===== src/rtl/ef_smsdac_pkg.sv =====
// Shared constants for the segmented mismatch-shaping DAC: 3-level cell codes
// and the 16-bit dither LFSR definition.
package ef_smsdac_pkg;

  localparam logic [1:0] CODE_P = 2'b10;
  localparam logic [1:0] CODE_Z = 2'b00;
  localparam logic [1:0] CODE_N = 2'b01;

  localparam int          LFSR_W        = 16;
  // Taps x^16 + x^14 + x^13 + x^11 + 1 land on bits 15, 13, 12, 10.
  localparam logic [15:0] LFSR_TAPS     = 16'hB400;
  localparam logic [15:0] LFSR_SEED_DEF = 16'hACE1;

  function automatic logic [15:0] lfsr_next(input logic [15:0] cur);
    lfsr_next = {cur[14:0], ^(cur & LFSR_TAPS)};
  endfunction

endpackage


===== src/rtl/ef_smsdac_lfsr16.sv =====
// 16-bit Fibonacci dither LFSR; advances once per accepted sample and exposes
// its low NR bits as per-segment random choices.
module ef_smsdac_lfsr16
  import ef_smsdac_pkg::*;
#(
  parameter int          NR   = 3,
  parameter logic [15:0] SEED = LFSR_SEED_DEF
) (
  input  logic          clk,
  input  logic          rst,
  input  logic          adv,
  output logic [NR-1:0] r_bits
);

  logic [LFSR_W-1:0] lfsr_q;
  logic [LFSR_W-1:0] lfsr_d;

  always_comb begin
    if (adv) begin
      lfsr_d = lfsr_next(lfsr_q);
    end else begin
      lfsr_d = lfsr_q;
    end
  end

  always_ff @(posedge clk or posedge rst) begin
    if (rst) begin
      lfsr_q <= SEED;
    end else begin
      lfsr_q <= lfsr_d;
    end
  end

  assign r_bits = lfsr_q[NR-1:0];

endmodule


===== src/rtl/ef_smsdac_sb.sv =====
// One first-order switching block: peels a 3-level unit term off c_in and
// hands the exact half of the remainder to the next stage.
module ef_smsdac_sb
  import ef_smsdac_pkg::*;
#(
  parameter int CW = 9
) (
  input  logic [CW-1:0] c_in,
  input  logic          st_in,
  input  logic          r_in,
  input  logic          en_dith,
  output logic [1:0]    code,
  output logic [CW-2:0] c_out,
  output logic          st_out
);

  logic sgn_s;

  // Odd inputs take +1 or -1 so the remainder is even; the sign flips state.
  always_comb begin
    code   = CODE_Z;
    c_out  = c_in[CW-1:1];
    st_out = st_in;
    sgn_s  = 1'b0;
    if (c_in[0]) begin
      sgn_s  = st_in ^ (en_dith & r_in);
      st_out = ~sgn_s;
      if (sgn_s) begin
        code  = CODE_N;
        c_out = c_in[CW-1:1] + {{(CW-2){1'b0}}, 1'b1};
      end else begin
        code  = CODE_P;
        c_out = c_in[CW-1:1];
      end
    end else begin
      code   = CODE_Z;
      c_out  = c_in[CW-1:1];
      st_out = st_in;
    end
  end

endmodule


===== src/rtl/ef_smsdac_seg_p.sv =====
// Segmented mismatch-shaping DAC core: sample register, NSEG-deep chain of
// switching blocks, and registered 3-level segment / MSB-residue outputs.
module ef_smsdac_seg_p
  import ef_smsdac_pkg::*;
#(
  parameter int          W         = 8,
  parameter int          NSEG      = 3,
  parameter logic [15:0] LFSR_SEED = 16'hACE1
) (
  input  logic                clk,
  input  logic                rst,
  input  logic                smp_en,
  input  logic [W-1:0]        d_in,
  input  logic                en_dith,
  input  logic                mute,
  output logic [2*NSEG-1:0]   d_out_seg,
  output logic [W-NSEG:0]     d_out_msb,
  output logic                out_valid
);

  localparam int          CW  = W + 1;
  localparam int          MW  = W - NSEG + 1;
  localparam logic [W-1:0] MID = {1'b1, {(W-1){1'b0}}};

  logic [W-1:0]      x_q,     x_d;
  logic              dith_q,  dith_d;
  logic              stb_q,   stb_d;
  logic [NSEG-1:0]   st_q,    st_d;
  logic [2*NSEG-1:0] seg_q,   seg_d;
  logic [MW-1:0]     msb_q,   msb_d;
  logic              valid_q, valid_d;

  logic [NSEG-1:0]   r_s;
  logic [NSEG-1:0]   st_nxt_s;
  logic [2*NSEG-1:0] code_s;
  logic [MW-1:0]     msb_s;

  ef_smsdac_lfsr16 #(
    .NR   (NSEG),
    .SEED (LFSR_SEED)
  ) u_lfsr (
    .clk    (clk),
    .rst    (rst),
    .adv    (stb_q),
    .r_bits (r_s)
  );

  // Stage j consumes a (CW-j)-bit value and yields a (CW-j-1)-bit remainder.
  for (genvar j = 0; j < NSEG; j++) begin : g_sb
    logic [CW-j-1:0] c_in_s;
    logic [CW-j-2:0] c_out_s;

    if (j == 0) begin : g_first
      assign c_in_s = {1'b0, x_q};
    end else begin : g_next
      assign c_in_s = g_sb[j-1].c_out_s;
    end

    ef_smsdac_sb #(
      .CW (CW - j)
    ) u_sb (
      .c_in    (c_in_s),
      .st_in   (st_q[j]),
      .r_in    (r_s[j]),
      .en_dith (dith_q),
      .code    (code_s[2*j+1:2*j]),
      .c_out   (c_out_s),
      .st_out  (st_nxt_s[j])
    );
  end

  assign msb_s = g_sb[NSEG-1].c_out_s;

  // Stage A captures the (possibly muted) sample; stage B registers the encode.
  always_comb begin
    x_d     = x_q;
    dith_d  = dith_q;
    stb_d   = 1'b0;
    seg_d   = seg_q;
    msb_d   = msb_q;
    st_d    = st_q;
    valid_d = 1'b0;
    if (smp_en) begin
      x_d    = mute ? MID : d_in;
      dith_d = en_dith;
      stb_d  = 1'b1;
    end else begin
      stb_d  = 1'b0;
    end
    if (stb_q) begin
      seg_d   = code_s;
      msb_d   = msb_s;
      st_d    = st_nxt_s;
      valid_d = 1'b1;
    end else begin
      valid_d = 1'b0;
    end
  end

  always_ff @(posedge clk or posedge rst) begin
    if (rst) begin
      x_q     <= '0;
      dith_q  <= 1'b0;
      stb_q   <= 1'b0;
      st_q    <= '0;
      seg_q   <= '0;
      msb_q   <= '0;
      valid_q <= 1'b0;
    end else begin
      x_q     <= x_d;
      dith_q  <= dith_d;
      stb_q   <= stb_d;
      st_q    <= st_d;
      seg_q   <= seg_d;
      msb_q   <= msb_d;
      valid_q <= valid_d;
    end
  end

  assign d_out_seg = seg_q;
  assign d_out_msb = msb_q;
  assign out_valid = valid_q;

endmodule

===== config.mk =====
export PLATFORM = asap7
export DESIGN_NAME = ef_smsdac_seg_p
export DESIGN_NICKNAME = d
export VERILOG_FILES = /design/src/rtl/ef_smsdac_pkg.sv /design/src/rtl/ef_smsdac_lfsr16.sv /design/src/rtl/ef_smsdac_sb.sv /design/src/rtl/ef_smsdac_seg_p.sv
export SDC_FILE = /design/constraint.sdc
export NUM_CORES = 1
export LEC_CHECK = 0
export ABC_CLOCK_PERIOD_IN_PS = 600
export BUFFER_PORTS_ARGS = -buffer_cell BUFx4_ASAP7_75t_R
export CORE_ASPECT_RATIO = 0.8
export CORE_UTILIZATION = 25
export CORNER = BC
export CTS_BUF_LIST = BUFx4_ASAP7_75t_R
export DETAILED_ROUTE_END_ITERATION = 6
export PLACE_DENSITY = 0.46
export SYNTH_ARGS = -nofsm -noshare
export SYNTH_HDL_FRONTEND = slang
export SYNTH_SLANG_ARGS = --single-unit

===== constraint.sdc =====
# times in ps, capacitances in fF
create_clock -name clk -period 600 [get_ports clk]
set_clock_uncertainty 15 [all_clocks]
set_input_delay 30 -clock clk [delete_from_list [all_inputs] [get_ports clk]]
set_output_delay 30 -clock clk [all_outputs]
set_load 1 [all_outputs]

==> impl_metrics.env, run 1 <==
export IMPL_dpl_instance_area_um2=38.8
export IMPL_finalMaxSlewViolations=0
export IMPL_cp_end_kind="register"
export IMPL_async_reset_ff_share_pct=100
export IMPL_p_comb_share_pct=35.3
export IMPL_dr_pass1_iters=2
export IMPL_gp_congestion=0.529
export IMPL_fmax_mhz=3500
export IMPL_peakVddDrop_mv=1.40
export IMPL_syn_instance_count=214
export IMPL_p_clk_share_pct=18.7
export IMPL_power_density_mw_per_mm2=7750
export IMPL_clk_path_buf_depth=2
export IMPL_clkSinkCount=42
export IMPL_clock_latency_ps=43
export IMPL_crit_path_start_kind="register"
export IMPL_routedWlPerCell_um=1.53
export IMPL_setup_viol=0
export IMPL_num_io_pins=26
export IMPL_worst_pin_slew_ps=192
export IMPL_tns_ps=0
export IMPL_synth_cell_types=36
export IMPL_post_cts_resize_count=0
export IMPL_internal_power_w=0.000204
export IMPL_routed_wl_um=569
export IMPL_relSlewSlack_pct=40.1
export IMPL_fin_area_um2=40.9
export IMPL_grt_pass1_wl_um=967
export IMPL_vias=2095
export IMPL_antenna_left=0
export IMPL_seqPwrFrac_pct=46.0
export IMPL_syn_avg_cell_area_um2=0.154
export IMPL_period_minus_slack_ps=286
export IMPL_grt_overflow_total=0
export IMPL_p_sw_w=0.000113
export IMPL_grt_max_degree=43
export IMPL_hpwl_um=407
export IMPL_start_util_pct=25.8
export IMPL_ys_ff_latch=42
export IMPL_drtIter0Drc=23
export IMPL_yosys_most_used_dff="DFFASRHQNx1"
export IMPL_first_global_vias=1987
export IMPL_num_rows=37
export IMPL_yosysSeqAreaShare_pct=48.2
export IMPL_critPathRequiredTime_ps=615
export IMPL_rsz0062_at_grt="false"
export IMPL_final_cell_mix="DFFASRHQNx1, TIEHIx1, BUFx4, INVx1, BUFx2"
export IMPL_crit_type="reg2reg"
export IMPL_critPathMaxFanout=9
export IMPL_drive_above_1_share_pct=36.9
export IMPL_netlist_area_um2=33.0
export IMPL_area_growth_pct=23.9
export IMPL_yosys_warnings=1
export IMPL_die_w_um=14.8
export IMPL_holdCritPathClass="in2async"
export IMPL_fin_nets=310
export IMPL_viasPerCell=5.63
export IMPL_maxCapViolCount=0
export IMPL_dieArea_um2=182
export IMPL_drc=0
export IMPL_finalHoldViolations=0
export IMPL_dp_cells=345
export IMPL_root_buffer="BUFx4"
export IMPL_ff2ff_setup_slack_ps=314
export IMPL_p_sw_share_pct=35.5
export IMPL_cts_tree="done"
export IMPL_core_um2=128
export IMPL_portBuffers=25
export IMPL_crit_arrival_ps=301
export IMPL_numCtsBuffers=5
export IMPL_outcome="finished, final reports clean"
export IMPL_p_leak_nw=20.0
export IMPL_dieHeight_um=12.3
export IMPL_antennaDiodeCount=0
export IMPL_grt_total_usage_pct=4.11
export IMPL_instances_no_fill=372
export IMPL_ctsHtreeMaxLevel=2
export IMPL_timing_final_crit_share_pct=47.7
export IMPL_cts_clk_slew_worst_paths_ps=20
[cell type report]
| cell class | count | area, µm² |
|---|---|---|
| Clock buffer | 5 | 0.510 |
| Clock inverter | 3 | 0.204 |
| Fill cell | 616 | 86.9 |
| Inverter | 28 | 1.22 |
| Multi-Input combinational cell | 132 | 14.9 |
| Sequential cell | 42 | 15.9 |
| Tap cell | 74 | 2.16 |
| Tie cell | 42 | 1.84 |
| Timing Repair Buffer | 46 | 4.11 |
[stage by stage]
| stage | hold WS (ps) | worst slack [ps] | power [W] | util (%) |
|---|---|---|---|---|
| 2_1_floorplan | 5.03 | 340 | 0.000237 | - |
| 3_3_place_gp | 22.2 | 320 | 0.000259 | 30.4 |
| 3_5_place_dp | 22.3 | 317 | 0.000259 | 30.4 |
| 4_1_cts | 1.57 | 314 | 0.000320 | 32.0 |
| 5_1_grt | 0.511 | 305 | 0.000331 | 32.0 |
| 6_report | 1.76 | 314 | 0.000317 | 32.0 |
[final timing paths]
| path | endpoint | from | depth (start not counted) |
|---|---|---|---|
| max | d_out_msb[4] | dith_q | 7 |
| min | out_valid | rst | 3 |
| max reg2reg | d_out_msb[4] | dith_q | 7 |
| min reg2reg | u_lfsr.lfsr_q[4] | u_lfsr.lfsr_q[3] | 1 |
| max in group asynchronous | u_lfsr.lfsr_q[7] | rst | 3 |
| min in group clk | dith_q | en_dith | 3 |
[worst max-delay path, stage by stage (launching register included)]
cell         delay, ps
DFFASRHQNx1         70
OR3x2               36
AO32x1              31
OR3x4               34
AND4x2              14
AOI211x1            27
OA211x2             28
OA31x2              18
[metal layers]
layer | GRT usage [%] | share of wire [%] | vias to the layer above | routed length [µm]
M5 | 0.893 | 2.1 | 0 | 12
M7 | 0 | 0 | - | 0
M3 | 7.42 | 45 | 56 | 254
M1 | - | - | 841 | -
M6 | 0 | 0 | 0 | 0
M2 | 9.94 | 47 | 1181 | 267
M4 | 1.96 | 6.0 | 17 | 34
[Yosys cell counts (3+ instances only)]
cell type	instances	area, µm²
DFFASRHQNx1	42	15.9
OA21x2	12	1.22
NAND2x1	11	0.962
AOI21x1	16	1.87
OR2x2	6	0.525
NOR3x1	5	0.802
AO21x1	6	0.525
AND3x1	3	0.262
OAI21x1	4	0.467
INVx1	28	1.22
AO22x1	6	0.787
AND2x2	17	1.49
OR3x1	10	0.875
NOR2x1	4	0.350
BUFx2	9	0.656
XNOR2x2	8	1.28
[sequential cells by signal (all words and copies together) (netlist names)]
| signal | flops |
|---|---|
| st_q | 3 |
| x_q | 8 |
| stb_q | 1 |
| d_out_msb | 6 |
| out_valid | 1 |
| d_out_seg | 6 |
| u_lfsr.lfsr_q | 16 |
| dith_q | 1 |
[cell families (layout without fill, tap and decap cells)]
family                 count (synthesis)  count (layout)  synth area share, %
AND/OR/NAND/NOR                       65              65                 19.0
XOR/XNOR                               9               9                 4.37
other                                  1              42                0.132
flip-flops                            42              42                 48.2
buffers and inverters                 39              82                 6.40
AO/OA/AOI/OAI                         58              58                 21.9
[what timing repair did]
| item | 4_1_cts | 5_1_grt |
|---|---|---|
| setup buffers | 0 | 0 |
| endpoints found under the hold margin | 10 | 0 |
| hold buffers | 19 | 0 |
[power by group through the flow]
stage	Combinational [W]	Clock (W)	Sequential, W
finish	0.000112	0.0000591	0.000146
global route	0.000119	0.0000642	0.000148
CTS	0.000113	0.0000609	0.000146
detailed placement	0.000110	0	0.000149
global placement	0.000110	0	0.000149
floorplan	0.0000969	0	0.000140
Power figures use the tool's default switching activity.
==> run 2: changes to the inputs <==
ABC_CLOCK_PERIOD_IN_PS = 270   (was 600)
clock period = 270 ps   (was 600 ps; I/O delays follow)
==> run 2 against run 1 <==
Setup slack lost 310 ps. Clock power grew 120%. Largest power group unchanged. Register-to-register slack lost 310 ps. Non-clock buffer count grew 30.
==> impl_metrics.env, run 2 (same netlist as run 1, synthesis figures left out) <==
export IMPL_grt_total_usage_pct=4.34
export IMPL_holdCritPathClass="in2async"
export IMPL_num_rows=37
export IMPL_drive_above_1_share_pct=43.0
export IMPL_routedWlPerCell_um=1.50
export IMPL_maxCapViolCount=0
export IMPL_crit_type="reg2reg"
export IMPL_crit_arrival_ps=280
export IMPL_dr_pass1_iters=2
export IMPL_relSlewSlack_pct=57.2
export IMPL_cts_tree="done"
export IMPL_grt_overflow_total=0
export IMPL_critPathMaxFanout=6
export IMPL_regMostFlops="u_lfsr.lfsr_q"
export IMPL_peakVddDrop_mv=2.68
export IMPL_dieHeight_um=12.3
export IMPL_rsz0062_at_grt="true"
export IMPL_setup_viol=0
export IMPL_power_density_mw_per_mm2=17000
export IMPL_clk_path_buf_depth=2
export IMPL_start_util_pct=25.8
export IMPL_p_leak_nw=22.0
export IMPL_p_comb_share_pct=39.6
export IMPL_cp_slowest_cell="DFFASRHQNx1"
export IMPL_critPathRequiredTime_ps=286
export IMPL_cp_end_kind="register"
export IMPL_num_io_pins=26
export IMPL_top_regs="u_lfsr.lfsr_q (16), x_q (8)"
export IMPL_period_minus_slack_ps=264
export IMPL_antenna_left=0
export IMPL_core_um2=128
export IMPL_area_growth_pct=31.5
export IMPL_routed_wl_um=604
export IMPL_critPathMaxStageDelay_ps=41
export IMPL_cp_cell_sequence="BUFx3, OR3x2, AO32x1, OR3x4, AND4x2, AOI211x1, OA211x2, OA31x2"
export IMPL_clkSinkCount=42
export IMPL_first_global_vias=2203
export IMPL_dieArea_um2=182
export IMPL_crit_path_start_kind="register"
export IMPL_die_w_um=14.8
export IMPL_worst_pin_slew_ps=137
export IMPL_worst_path_buf_inv=1
export IMPL_numCtsBuffers=5
export IMPL_antennaDiodeCount=0
export IMPL_hpwl_um=445
export IMPL_vias=2233
export IMPL_critPathTopFamily="compound AO/OA/AOI/OAI gates"
export IMPL_finalMaxSlewViolations=0
export IMPL_outcome="finished, final reports clean"
export IMPL_drtIter0Drc=30
export IMPL_viasPerCell=5.55
export IMPL_dp_cells=358
export IMPL_cts_clk_slew_worst_paths_ps=19
export IMPL_final_cell_mix="DFFASRHQNx1, TIEHIx1, BUFx2, BUFx4, INVx1"
export IMPL_fmax_mhz=3780
export IMPL_gp_congestion=0.533
export IMPL_fin_nets=340
export IMPL_ctsHtreeMaxLevel=2
export IMPL_fin_util_pct=34.0
export IMPL_largest_reg_flops=16
export IMPL_drc=0
export IMPL_timing_final_crit_share_pct=97.9
export IMPL_internal_power_w=0.000476
export IMPL_grt_pass1_wl_um=1040
export IMPL_clock_latency_ps=43
export IMPL_root_buffer="BUFx4"
export IMPL_dpl_instance_area_um2=40.0
export IMPL_seqPwrFrac_pct=42.4
export IMPL_grt_max_degree=34
export IMPL_instances_no_fill=402
export IMPL_p_sw_share_pct=35.3
export IMPL_fin_area_um2=43.4
export IMPL_portBuffers=25
export IMPL_p_total_w=0.000736
export IMPL_finalHoldViolations=0
export IMPL_p_clk_share_pct=18.0
export IMPL_p_sw_w=0.000260
==> run 2: what timing repair did <==
action                                 CTS  global route
setup endpoints to repair                1             1
pin swaps                                0             3
resized for setup                        0             1
endpoints found under the hold margin   19             0
hold buffers                            34             0
setup buffers                            1             1
==> run 2: area by class of cell <==
type	instances	area, µm²
fillers	635	84.4
well taps	74	2.16
inverters	28	1.22
repair buffers	76	6.58
multi-input cells	132	15.0
flip-flops and latches	42	15.9
clock inverters	3	0.204
tie cells	42	1.84
clock buffers	5	0.510
==> run 2: through the flow <==
stage	worst slack, ps	hold slack, ps	TNS (ps)
floorplan	9.59	-11.5	0
global placement	4.84	6.39	0
detailed placement	2.40	6.46	0
CTS	5.17	1.49	0
global route	-1.32	4.17	-1.32
finish	5.57	1.74	0
==> run 2: power by group through the flow <==
stage                     Sequential (W)  Combinational (W)  Clock (W)
after floorplan                 0.000312           0.000215          0
after global placement          0.000320           0.000276          0
after detailed placement        0.000320           0.000278          0
after CTS                       0.000313           0.000291   0.000136
after global routing            0.000316           0.000307   0.000142
final                           0.000312           0.000291   0.000132
==> run 2: final timing paths <==
| path | depth (start not counted) | startpoint | slack (ps) | to |
|---|---|---|---|---|
| setup / recovery | 8 | dith_q | 6 | d_out_msb[4] |
| hold / removal | 3 | rst | 2 | u_lfsr.lfsr_q[14] |
| setup reg to reg | 8 | dith_q | 6 | d_out_msb[4] |
| hold reg to reg | 1 | u_lfsr.lfsr_q[8] | 22 | u_lfsr.lfsr_q[9] |
| max in group asynchronous | 4 | rst | 168 | x_q[2] |
| min in group clk | 5 | mute | 3 | x_q[7] |
==> run 2: worst min-delay path, cell delays in order <==
cell and delay (ps):
BUFx2 10, BUFx4 17, INVx1 49
==> run 2: metal layers <==
| metal | routed length [µm] | vias to the layer above | GRT usage [%] |
|---|---|---|---|
| M7 | 0 | - | 0 |
| M1 | - | 901 | - |
| M6 | 0 | 0 | 0 |
| M5 | 11 | 0 | 0.847 |
| M3 | 272 | 63 | 8.06 |
| M2 | 291 | 1251 | 10.7 |
| M4 | 28 | 18 | 1.70 |
==> run 3: changes to the inputs <==
ABC_AREA = 1   (was default)
PLACE_DENSITY = 0.45   (was 0.46)
==> run 3 against run 2 <==
The run now ends with negative setup slack unresolved. Worst hold slack better by 4.7 ps. Final cell count is 2.2% higher. Utilization down 0.13 points. Routed wire length increased by 3.1%. Sequential share of layout area is 1.6 points lower. Clock-buffer cell count is 1 higher. Non-clock buffer count up 3. Combinational power rose by 6%. Area after synthesis increased by 4.5%. Critical endpoint unchanged. Largest cell class is now multi-input combinational cells.
==> impl_metrics.env, run 3 <==
export IMPL_gp_congestion=0.521
export IMPL_async_reset_ff_share_pct=100
export IMPL_netlist_area_um2=34.5
export IMPL_core_um2=134
export IMPL_drtIter0Drc=11
export IMPL_setup_viol=1
export IMPL_yosys_most_used_dff="DFFASRHQNx1"
export IMPL_p_leak_nw=21.9
export IMPL_finalHoldViolations=0
export IMPL_routedWlPerCell_um=1.52
export IMPL_timing_final_crit_share_pct=101
export IMPL_ctsHtreeMaxLevel=2
export IMPL_finalHoldWorstSlack_ps=6.45
export IMPL_holdCritPathClass="in2reg"
export IMPL_synthTopCellsByArea="DFFASRHQNx1, XOR2x2, AOI21x1"
export IMPL_final_cell_mix="DFFASRHQNx1, TIEHIx1, BUFx2, INVx1, BUFx4"
export IMPL_critPathRequiredTime_ps=284
export IMPL_syn_instance_count=216
export IMPL_portBuffers=25
export IMPL_instances_no_fill=411
export IMPL_crit_type="reg2reg"
export IMPL_clock_latency_ps=42
export IMPL_dr_pass1_iters=2
export IMPL_ys_ff_latch=42
export IMPL_power_density_mw_per_mm2=16300
export IMPL_drc=0
export IMPL_top_regs="u_lfsr.lfsr_q (16), x_q (8)"
export IMPL_syn_avg_cell_area_um2=0.160
export IMPL_num_rows=38
export IMPL_relSlewSlack_pct=63.7
export IMPL_yosysSeqAreaShare_pct=46.1
export IMPL_cts_clk_slew_worst_paths_ps=19
export IMPL_dp_cells=362
export IMPL_failed_checks="negative setup slack"
export IMPL_first_global_vias=2168
export IMPL_root_buffer="BUFx4"
export IMPL_cp_end_kind="register"
export IMPL_yosys_warnings=1
export IMPL_largest_reg_flops=16
export IMPL_vias=2218
export IMPL_antenna_left=0
export IMPL_setup_ws_ps=-1.55
export IMPL_yosysMostFrequentCell="DFFASRHQNx1"
export IMPL_num_io_pins=26
export IMPL_area_growth_pct=31.5
export IMPL_fillers=641
export IMPL_viasPerCell=5.40
export IMPL_synth_commonest_cells="DFFASRHQNx1, INVx1, NOR2x1"
export IMPL_grt_total_usage_pct=4.37
export IMPL_synth_top_area_cell="DFFASRHQNx1"
export IMPL_crit_arrival_ps=286
export IMPL_critPathMaxFanout=6
export IMPL_finalMaxSlewViolations=0
export IMPL_antennaDiodeCount=0
export IMPL_regMostFlops="u_lfsr.lfsr_q"
export IMPL_outcome="complete, but fails checks"
export IMPL_dieHeight_um=12.5
export IMPL_rsz0062_at_grt="true"
export IMPL_worst_pin_slew_ps=116
export IMPL_hpwl_um=460
export IMPL_maxCapViolCount=0
export IMPL_fin_nets=347
export IMPL_clk_path_buf_depth=2
export IMPL_start_util_pct=25.7
export IMPL_drive_above_1_share_pct=39.4
export IMPL_fin_util_pct=33.8
export IMPL_synth_cell_types=29
export IMPL_numCtsBuffers=5
export IMPL_crit_path_start_kind="register"
export IMPL_grt_pass1_wl_um=1040
export IMPL_grt_overflow_total=0
export IMPL_period_minus_slack_ps=272
export IMPL_synth_top_area_share_pct=46.1
export IMPL_peakVddDrop_mv=3.66
export IMPL_grt_max_degree=23
export IMPL_fmax_mhz=3680
export IMPL_die_w_um=15.1
export IMPL_routed_wl_um=623
export IMPL_cts_tree="done"
export IMPL_clkSinkCount=42
export IMPL_dieArea_um2=189
-- run 3: changes by cell type after synthesis, moves of 5 or more --
cell / change
NAND3x1: +6
XOR2x2: +12
NOR2x1: +14
XNOR2x2: -6
OR3x1: -9
NOR2x2: +5
OA21x2: -10
AO21x1: +8
OR2x2: -6
-- run 3: what timing repair did --
| action | in CTS | in global routing |
|---|---|---|
| pin swaps | 0 | 5 |
| setup buffers | 1 | 5 |
| endpoints found under the setup margin | 1 | 4 |
| gates resized for setup | 0 | 2 |
| hold buffers | 35 | 0 |
| hold endpoints to repair | 16 | 0 |
-- run 3: critical path, cell delays in order (launching register included) --
cell and delay (ps):
DFFASRHQNx1 44, BUFx6f 18, NOR2x2 11, NAND2x2 11, NAND3x2 20, NOR3x2 15, NAND3x2 22, NOR3x1 16
XOR2x2 28, XNOR2x2 28, INVx2 8, NOR2x1 10, OAI21x1 9
-- run 3: per-stage QoR --
step | cell area (µm²) | total power, W | TNS [ps] | setup WS, ps
finish | 45.4 | 0.000740 | -1.55 | -1.55
global route | 45.4 | 0.000771 | -29.3 | -11.2
CTS | 44.8 | 0.000747 | -0.563 | -0.563
detailed placement | 41.4 | 0.000595 | 0 | 1.31
global placement | 41.4 | 0.000595 | 0 | 3.89
floorplan | 36.3 | 0.000532 | 0 | 8.30
-- run 3: cell families after synthesis --
logic type / count (synthesis) / synth area share (%)
fa+ha+maj: 1 / 0.380
xor+xnor: 17 / 7.98
other cells: 1 / 0.127
flops: 42 / 46.1
simple gates: 64 / 22.6
compound gates: 49 / 15.9
buf+inv: 42 / 6.89
-- run 3: power breakdown --
group | switching, W | total, W | internal (W)
registers | 0.0000379 | 0.000297 | 0.000260
logic | 0.000152 | 0.000308 | 0.000156
clock network | 0.0000790 | 0.000135 | 0.0000557
total | 0.000269 | 0.000740 | 0.000471
-- run 3: cell type report --
| class | count | area, µm² | area share, % |
|---|---|---|---|
| inverter | 33 | 1.46 | 3.21 |
| tap | 76 | 2.22 | 4.88 |
| clock buffer | 6 | 0.612 | 1.35 |
| multi-input combinational | 131 | 16.3 | 36.0 |
| clock inverter | 2 | 0.117 | 0.257 |
| timing repair buffer | 79 | 6.88 | 15.2 |
| tie | 42 | 1.84 | 4.05 |
| sequential | 42 | 15.9 | 35.1 |
-- run 3: path summary, 6_finish.rpt --
path / endpoint / slack (ps) / cells after the start / start
setup / recovery: d_out_msb[4] / -2 / 12 / dith_q
hold / removal: x_q[0] / 6 / 5 / d_in[0]
setup reg to reg: d_out_msb[4] / -2 / 12 / dith_q
hold reg to reg: u_lfsr.lfsr_q[12] / 22 / 1 / u_lfsr.lfsr_q[11]
max in group asynchronous: d_out_seg[0] / 165 / 5 / rst
min in group asynchronous: u_lfsr.lfsr_q[4] / 10 / 4 / rst
-- run 3: per-layer routing --
| layer | track usage [%] | vias up | routed length, µm |
|---|---|---|---|
| M1 | - | 871 | - |
| M2 | 11.0 | 1261 | 301 |
| M3 | 7.74 | 69 | 271 |
| M4 | 1.65 | 17 | 35 |
| M5 | 1.08 | 0 | 13 |
| M6 | 0 | 0 | 0 |
| M7 | 0 | - | 0 |
